<file path="src/rtl/fetch_pkg.sv">
// Shared types and constants for the two-wide fetch sequencer.
package fetch_pkg;
  typedef enum logic [1:0] {IDLE, RUN, MISS} fetch_state_e;
  localparam int FETCH_WIDTH = 2;
  localparam int INSTR_BYTES = 4;
endpackage

</file>
<file path="src/rtl/fetch_sequencer_sat_counter.sv">
// Saturating up-counter; adds 0..2 per cycle and sticks at all-ones.
module sat_counter #(
  parameter int CNT_W = 16
) (
  input  logic             clk,
  input  logic             reset,
  input  logic [1:0]       inc,
  output logic [CNT_W-1:0] count
);
  logic [CNT_W:0] sum;

  // One extra bit catches any step past all-ones.
  assign sum = {1'b0, count} + {{(CNT_W-1){1'b0}}, inc};

  always_ff @(posedge clk) begin
    if (!reset)          count <= '0;
    else if (sum[CNT_W]) count <= '1;
    else                 count <= sum[CNT_W-1:0];
  end
endmodule

</file>
<file path="src/rtl/fetch_sequencer.sv">
// Two-wide fetch address sequencer: advances on hits, holds on stop,
// takes redirects and runs an i-cache miss refill handshake.
module fetch_sequencer
  import fetch_pkg::*;
#(
  parameter int              XLEN         = 32,
  parameter logic [XLEN-1:0] RESET_VECTOR = '0,
  parameter int              CNT_W        = 16
) (
  input  logic                                clk,
  input  logic                                reset,
  input  logic                                stop,
  input  logic [1:0]                          hit,
  input  logic                                redirect_valid,
  input  logic [XLEN-1:0]                     redirect_address,
  input  logic                                miss_done,
  output logic                                fetch_req,
  output logic [FETCH_WIDTH-1:0][XLEN-1:0]    addresses,
  output logic                                miss_req,
  output logic [XLEN-1:0]                     miss_address,
  output logic [CNT_W-1:0]                    fetched_count,
  output logic [CNT_W-1:0]                    miss_count
);
  localparam logic [XLEN-1:0] STEP      = XLEN'(INSTR_BYTES);
  localparam logic [XLEN-1:0] PAIR_STEP = XLEN'(FETCH_WIDTH * INSTR_BYTES);

  fetch_state_e    state;
  logic [XLEN-1:0] pc;
  logic            pend_valid;
  logic [XLEN-1:0] pend_addr;
  logic [XLEN-1:0] redirect_target;
  logic [1:0]      fetch_inc;
  logic [1:0]      miss_inc;

  // Redirect targets are forced to word alignment.
  assign redirect_target = redirect_address & ~XLEN'(3);

  assign addresses[0] = pc;
  assign addresses[1] = pc + STEP;
  assign fetch_req    = (state == RUN);
  assign miss_req     = (state == MISS);

  always_comb begin
    fetch_inc = 2'd0;
    miss_inc  = 2'd0;
    if (state == RUN && !redirect_valid && !stop) begin
      if (hit == 2'b11) begin
        fetch_inc = 2'd2;
      end else if (hit == 2'b01) begin
        fetch_inc = 2'd1;
        miss_inc  = 2'd1;
      end else if (!hit[0]) begin
        miss_inc  = 2'd1;
      end
    end
  end

  always_ff @(posedge clk) begin
    if (!reset) begin
      state        <= IDLE;
      pc           <= RESET_VECTOR;
      miss_address <= '0;
      pend_valid   <= 1'b0;
      pend_addr    <= '0;
    end else begin
      unique case (state)
        IDLE: state <= RUN;
        RUN: begin
          if (redirect_valid) begin
            pc <= redirect_target;
          end else if (stop) begin
            pc <= pc;
          end else if (hit == 2'b11) begin
            pc <= pc + PAIR_STEP;
          end else if (hit == 2'b01) begin
            // Slot 0 delivered; the refill starts at slot 1.
            pc           <= pc + STEP;
            miss_address <= pc + STEP;
            state        <= MISS;
          end else if (!hit[0]) begin
            miss_address <= pc;
            state        <= MISS;
          end
        end
        MISS: begin
          if (miss_done) begin
            state      <= RUN;
            pend_valid <= 1'b0;
            if (redirect_valid)  pc <= redirect_target;
            else if (pend_valid) pc <= pend_addr;
          end else if (redirect_valid) begin
            pend_valid <= 1'b1;
            pend_addr  <= redirect_target;
          end
        end
        default: state <= IDLE;
      endcase
    end
  end

  sat_counter #(.CNT_W(CNT_W)) u_fetched_cnt (
    .clk   (clk),
    .reset (reset),
    .inc   (fetch_inc),
    .count (fetched_count)
  );

  sat_counter #(.CNT_W(CNT_W)) u_miss_cnt (
    .clk   (clk),
    .reset (reset),
    .inc   (miss_inc),
    .count (miss_count)
  );
endmodule
</file>
<file path="config.mk">
export PLATFORM = ihp-sg13g2
export DESIGN_NAME = fetch_sequencer
export DESIGN_NICKNAME = d
export VERILOG_FILES = /design/src/rtl/fetch_pkg.sv /design/src/rtl/fetch_sequencer_sat_counter.sv /design/src/rtl/fetch_sequencer.sv
export SDC_FILE = /design/constraint.sdc
export NUM_CORES = 1
export LEC_CHECK = 0
export BUFFER_PORTS_ARGS = -buffer_cell sg13g2_buf_2
export CORE_MARGIN = 24
export CORE_UTILIZATION = 35
export DETAILED_ROUTE_END_ITERATION = 8
export PLACE_DENSITY = 0.5
export SLEW_MARGIN = 20
export SYNTH_ARGS = -nofsm -noshare
export SYNTH_HDL_FRONTEND = slang
export SYNTH_HIERARCHICAL = 1
export SYNTH_SLANG_ARGS = --single-unit
</file>
<file path="constraint.sdc">
create_clock -name clk -period 2.7 [get_ports clk]
set_input_delay 0.675 -clock clk [delete_from_list [all_inputs] [get_ports clk]]
set_output_delay 0.675 -clock clk [all_outputs]
set_load 0.05 [all_outputs]
</file>
==> results_dict.tcl, run 1 <==
set metrics [dict create \
    coreArea_um2 42130 \
    synth_common_cells "134 x o21ai_1, 125 x dfrbpq_1, 114 x a21oi_1" \
    path_cells "nand4_1 -> buf_4 -> nor2_2 -> buf_1 -> nand4_1 -> xnor2_1 -> buf_2" \
    path_clk_slew_ps 30 \
    route.vias.total 8219 \
    synth_seq_area_share 0.4099 \
    rows 54 \
    crit_buf_inv 3 \
    cp_top_family "buffers and inverters" \
    timing.final.crit_share 0.9433 \
    place.gp.congestion 0.5260 \
    max_freq_mhz 392.6 \
    io_pins 169 \
    avgSynthCellArea_um2 14.30 \
    htree_levels 5 \
    drv_fanout 1 \
    slew_headroom 0.7925 \
    wirelength_um 42510 \
    track_usage 0.08576 \
    dp_hpwl_um 34050 \
    setup_ws_ps 153.2 \
    fp.dieW_um 254.6 \
    setup_viol 0 \
    ctsHoldBuffers 0 \
    drt-initial-drc-count 408 \
    arrival_ps 1870 \
    antenna_cells 0 \
    synthesis.area_um2 14940 \
    place_ws_ps 213.5 \
    synthTopCellsByArea "dfrbpq_1 41%, o21ai_1 8.1%, a21oi_1 6.9%" \
    tightest_slew_ps 520.2 \
    fin_crit_ps 2547 \
    start_kind "flop" \
    die-area_um2 64820 \
    cp_slowest_cell "dfrbpq_1" \
    crit_top_cell "nand4_1" \
    cts_tree "built" \
    yosysMostFrequentCell "o21ai_1" \
    synth-main-ff-cell "dfrbpq_1" \
    p_leak_nw 1538 \
    final_cells 1410 \
    synth_top_area_share 0.4099 \
    cts_buffer_depth 3 \
    n_tap_cell 0 \
    finalHoldViolations 0 \
    drc 0 \
    synth-seq-cells 125 \
    min_path_type "reg -> reg" \
    drv_slew 0 \
    synth_cell_type_count 38 \
    antenna_found_initial 0 \
    p_per_area_nw_per_um2 295.8 \
    grt_pass1_wl_um 62890 \
    critical_path.endpoint_type "primary output" \
    cts_made_buffers 49 \
    fin_nets 1448 \
    dpl.cell_count 1348 \
    final_cell_area_um2 18760 \
    vias_per_cell 5.829 \
    synth_cells 1045 \
    status "finished, violations left" \
    initial_core_util 0.3546 \
    wl_per_cell_um 30.15 \
    cts_root_buffer "buf_8" \
    dpl-instance-area_um2 17130 \
    drt_pass1_iterations 5 \
    worstPathMaxFanout 8 \
    die_height_um 254.6 \
    clk_latency_ps 370 \
    cap_viol_max_count 0 \
    violations "fanout limit" \
    cp_slowest_stage_delay_ps 310 \
    skew_ps 7.636 \
    netlist.top_cell.by_area "dfrbpq_1" \
    path_class "reg -> out" \
    port_buffers 160 \
    drive_above_1_share 0.1667 \
    worstPathRequired_ps 2030 \
    rsz0062_at_grt "false" \
    clkSinkCount 125 \
    overflow 0 \
    grt_start_max_net_pins 17 \
    peakVddDrop_uv 12610 \
    yosysWarnings 5 \
    fin_setup_tns_ps 0 \
    grt_pass1_vias 8736 \
    area_growth_pct 25.55 \
    ant_nets 0 \
]
-- power by group --
group | internal, W | total [W] | switching [W]
Combinational | 0.000124 | 0.000461 | 0.000337
Sequential | 0.00256 | 0.00259 | 0.0000271
Clock | 0.00176 | 0.00250 | 0.000741
-- final timing paths --
path | depth (start not counted) | startpoint | end | slack (ps)
worst min-delay path | 2 | miss_address[22] | miss_address[22] | 280
worst max-delay path | 7 | pc[15] | addresses[54] | 150
worst min register to register | 2 | miss_address[22] | miss_address[22] | 280
worst max register to register | 8 | state[0] | u_fetched_cnt/count[13] | 730
-- layout make-up --
| class | count | area (um^2) |
|---|---|---|
| tie cells | 134 | 972.5 |
| clock inverters | 3 | 16.33 |
| flip-flops and latches | 125 | 6124 |
| multi-input cells | 764 | 7461 |
| repair buffers | 287 | 2413 |
| inverters | 48 | 266.7 |
| clock buffers | 49 | 1504 |
| fillers | 2679 | 23370 |
-- through the flow --
step,hold slack (ps),power [W],utilization
3_5_place_dp,277.5,0.003070,0.4065
3_3_place_gp,274.1,0.003070,0.4065
4_1_cts,284.2,0.005581,0.4441
6_report,277.7,0.005549,0.4452
2_1_floorplan,280.6,0.002916,-
5_1_grt,300.3,0.005731,0.4452
-- sequential cells by signal, indices dropped and copies added (netlist names) --
signal               count
u_miss_cnt/count        16
state                    2
u_fetched_cnt/count     16
pend_valid               1
pc                      30
pend_addr               30
miss_address            30
-- cell usage in the layout, fill, tap and decap left out, types with 19 or more instances in the layout --
master      n
nor2b_1    20
o21ai_1   134
nand3_1    49
a21oi_1   114
xnor2_1    42
and2_1     19
inv_1      50
nor3_1     30
dfrbpq_1  125
nand2_1   108
nand4_1    30
nor2_1     63
tiehi     125
buf_2     169
a22oi_1    28
buf_8      34
buf_1     116
-- cell families (layout without fill, tap and decap cells) --
family	count (synthesis)	in the layout	synth area share
other cells	4	134	0.001943
compound gates	303	303	0.1961
simple gates	398	398	0.2396
xor+xnor	56	56	0.05441
flops	125	125	0.4099
mux	7	7	0.008502
buf+inv	152	387	0.08951
-- repair_timing --
item	CTS	global route
resized for setup	0	1
endpoints found under the setup margin	3	7
pin swaps	3	2
setup buffers	5	5
-- worst register-to-register path: cells and delay by family, from the launching register on --
| kind | cells | stage delay (ps) |
|---|---|---|
| AO/OA/AOI/OAI | 1 | 80 |
| buffers and inverters | 1 | 210 |
| flip-flops | 1 | 200 |
| AND/OR/NAND/NOR | 6 | 1350 |
-- per-layer routing --
layer   track usage  wire (um)
Metal2       0.1914      20460
Metal3       0.1543      21120
Metal4    0.0005340        924
Metal5            0          4
No activity file was read; power rests on OpenSTA's default activity.
==> run 2, diff against run 1 <==
ABC_AREA = 1   (was unset)
PLACE_DENSITY = 0.51   (was 0.5)
==> run 2 against run 1 <==
Effect of this change:
- the flow still finishes with violations (fanout limit)
- core utilization rose by 2.2 points
- combinational power grew 27%
- sequential power increased by 2%
- area after synthesis down 7.9%
- clock power hardly changed
- worst hold slack better by 6.9 ps
- via count down 11%
- register-to-register slack worse by 240 ps
- die area decreased by 6.4%
- clock-buffer cell count stayed put
- sequential share of layout area increased by 1.7 points
- critical path depth rose by 2
- critical endpoint is now addresses[55]
==> results_dict.tcl, run 2 <==
set metrics [dict create \
    synthTopCellsByArea "dfrbpq_1 44%, a21oi_1 8.6%, o21ai_1 8.5%" \
    skew_ps 5.383 \
    synth_seq_area_share 0.4449 \
    rows 51 \
    cts_root_buffer "buf_8" \
    synth_mux_area_frac 0.001318 \
    grt_start_max_net_pins 17 \
    path_clk_slew_ps 30 \
    dpl.cell_count 1293 \
    drt-initial-drc-count 288 \
    track_usage 0.08184 \
    fin_crit_ps 2499 \
    cp_top_family "simple AND/OR/NAND/NOR gates" \
    r2r_start "state[0]" \
    synth_cell_type_count 33 \
    cts_tree "built" \
    synth_top_area_share 0.4449 \
    drive_above_1_share 0.2184 \
    dp_hpwl_um 30960 \
    cp_slowest_stage_delay_ps 230 \
    grtUsagemetal3 0.1493 \
    synth_cells 968 \
    antenna_cells 0 \
    rsz0062_at_grt "false" \
    wirelength_um 37610 \
    avgSynthCellArea_um2 14.22 \
    clk_latency_ps 370 \
    antenna_found_initial 0 \
    drc 0 \
    yosysWarnings 5 \
    die_height_um 246.3 \
    tightest_slew_ps 355.1 \
    layout_common_cells "165 x buf_2, 131 x a21oi_1, 129 x o21ai_1" \
    initial_core_util 0.3602 \
    route.vias.total 7306 \
    violations "fanout limit" \
    min_path_type "reg -> reg" \
    setup_viol 0 \
    peakVddDrop_uv 5857 \
    crit_top_cell "nand2_1" \
    cts_buffer_depth 3 \
    fillCellCount 2414 \
    n_tap_cell 0 \
    fin_nets 1389 \
    path_class "reg -> out" \
    critical_path.endpoint_type "primary output" \
    max_freq_mhz 400.2 \
    wl_per_cell_um 27.84 \
    gr-usage-metal2 0.1790 \
    p_total_w 0.005684 \
    worstPathMaxFanout 5 \
    drv_slew 0 \
    cp_slowest_cell "dfrbpq_1" \
    metal4_usage 0.001556 \
    vias_per_cell 5.408 \
    port_buffers 160 \
    arrival_ps 1820 \
    top_regs "miss_address (30), pc (30), pend_addr (30)" \
    cts_made_buffers 49 \
    overflow 0 \
    gr-max-usage-layer "Metal2" \
    cts_resized 0 \
    slew_headroom 0.8584 \
    status "finished, violations left" \
    finalHoldViolations 0 \
    ant_nets 0 \
    grt_pass1_wl_um 55840 \
    netlist.top_cell.by_area "dfrbpq_1" \
    p_per_area_nw_per_um2 318.6 \
    worstPathRequired_ps 2030 \
    ctsHoldBuffers 0 \
    drv_fanout 1 \
    htree_levels 5 \
    cap_viol_max_count 0 \
    io_pins 169 \
    p_leak_nw 1349 \
    holdCritStartpoint "pend_addr[26]" \
    synth-seq-cells 125 \
    crit_buf_inv 2 \
    area_growth_pct 29.59 \
    final_cells 1351 \
    synth_common_cells "131 x a21oi_1, 129 x o21ai_1, 125 x dfrbpq_1" \
    startpoint "pc[14]" \
    layout_commonest_cell "buf_2" \
    synth-main-ff-cell "dfrbpq_1" \
    synth-xor-area-share 0.04429 \
    synth_comb_area_leader "compound AO/OA/AOI/OAI gates" \
    path_cells "buf_1 -> nand2_1 -> nor3_1 -> nand3_1 -> nor2_2 -> xnor2_1 -> nand2_1 -> o21ai_1 -> buf_2" \
    synth_compound_area_frac 0.2199 \
    place.gp.congestion 0.5276 \
    coreArea_um2 38220 \
    drt_pass1_iterations 4 \
    die-area_um2 60670 \
    timing.final.crit_share 0.9254 \
    start_kind "flop" \
    clkSinkCount 125 \
    fp.dieW_um 246.3 \
    yosys.area_share.simple 0.1951 \
    yosysMostFrequentCell "a21oi_1" \
    grt_pass1_vias 7895 \
    synthesis.area_um2 13770 \
]
[run 2: cell types whose count changed after synthesis, sizes merged, moves of 14 or more]
cell   delta
buf      -39
inv      +61
a21oi    +39
nand2    +19
xor2     -14
nand4    -28
nor4     -15
[run 2: timing repair]
action,4_1_cts,5_1_grt
endpoints found under the hold margin,0,0
setup buffers,0,6
setup endpoints to repair,0,5
[run 2: routing by layer]
layer,up-vias,share of wire,wire length [um]
Metal4,6,0.015,553
Metal3,73,0.50,18950
Metal5,-,0.00024,9
Metal1,3949,-,-
Metal2,3278,0.48,18100
[run 2: final timing paths]
kind,slack (ps),endpoint,cells past startpoint
worst min-delay path,280,pend_addr[26],2
worst max-delay path,200,addresses[55],9
worst min register to register,280,pend_addr[26],2
worst max register to register,490,u_fetched_cnt/count[9],16
[run 2: report_power, final]
part / switching (W) / total (W) / internal (W)
Clock: 0.000709 / 0.00247 / 0.00176
Sequential: 0.0000462 / 0.00263 / 0.00258
Combinational: 0.000431 / 0.000587 / 0.000156
[run 2: logic make-up (layout without fill, tap and decap cells)]
group	after synthesis	in the layout
compound gates	311	311
flops	125	125
other cells	4	133
buf+inv	173	427
mux	1	1
xor+xnor	42	42
simple gates	312	312
[run 2: tightest hold or removal path, cell delays in order (launching register included)]
cell,delay (ps)
dfrbpq_1,170
inv_1,30
a21oi_1,50
[run 2: metrics by stage]
step | util | instance area [um^2] | hold WS, ps | TNS, ps | worst slack, ps
3_5_place_dp | 0.4254 | 16260 | 277.7 | -201.5 | -32.62
6_report | 0.4668 | 17840 | 284.6 | 0 | 201.4
4_1_cts | 0.4652 | 17780 | 285.0 | 0 | 86.65
3_3_place_gp | 0.4254 | 16260 | 275.4 | 0 | 17.90
2_1_floorplan | - | 14770 | 266.2 | -5319 | -242.7
5_1_grt | 0.4668 | 17840 | 297.6 | 0 | 8.709
[run 2: area by class of cell]
cell class                 count  area, um^2  share of cell area
tie                          133       965.3             0.05411
timing repair buffer         266        2270              0.1272
clock buffer                  49        1504             0.08432
inverter                     109       618.7             0.03468
multi-input combinational    666        6341              0.3555
clock inverter                 3       16.33           0.0009154
sequential                   125        6124              0.3433
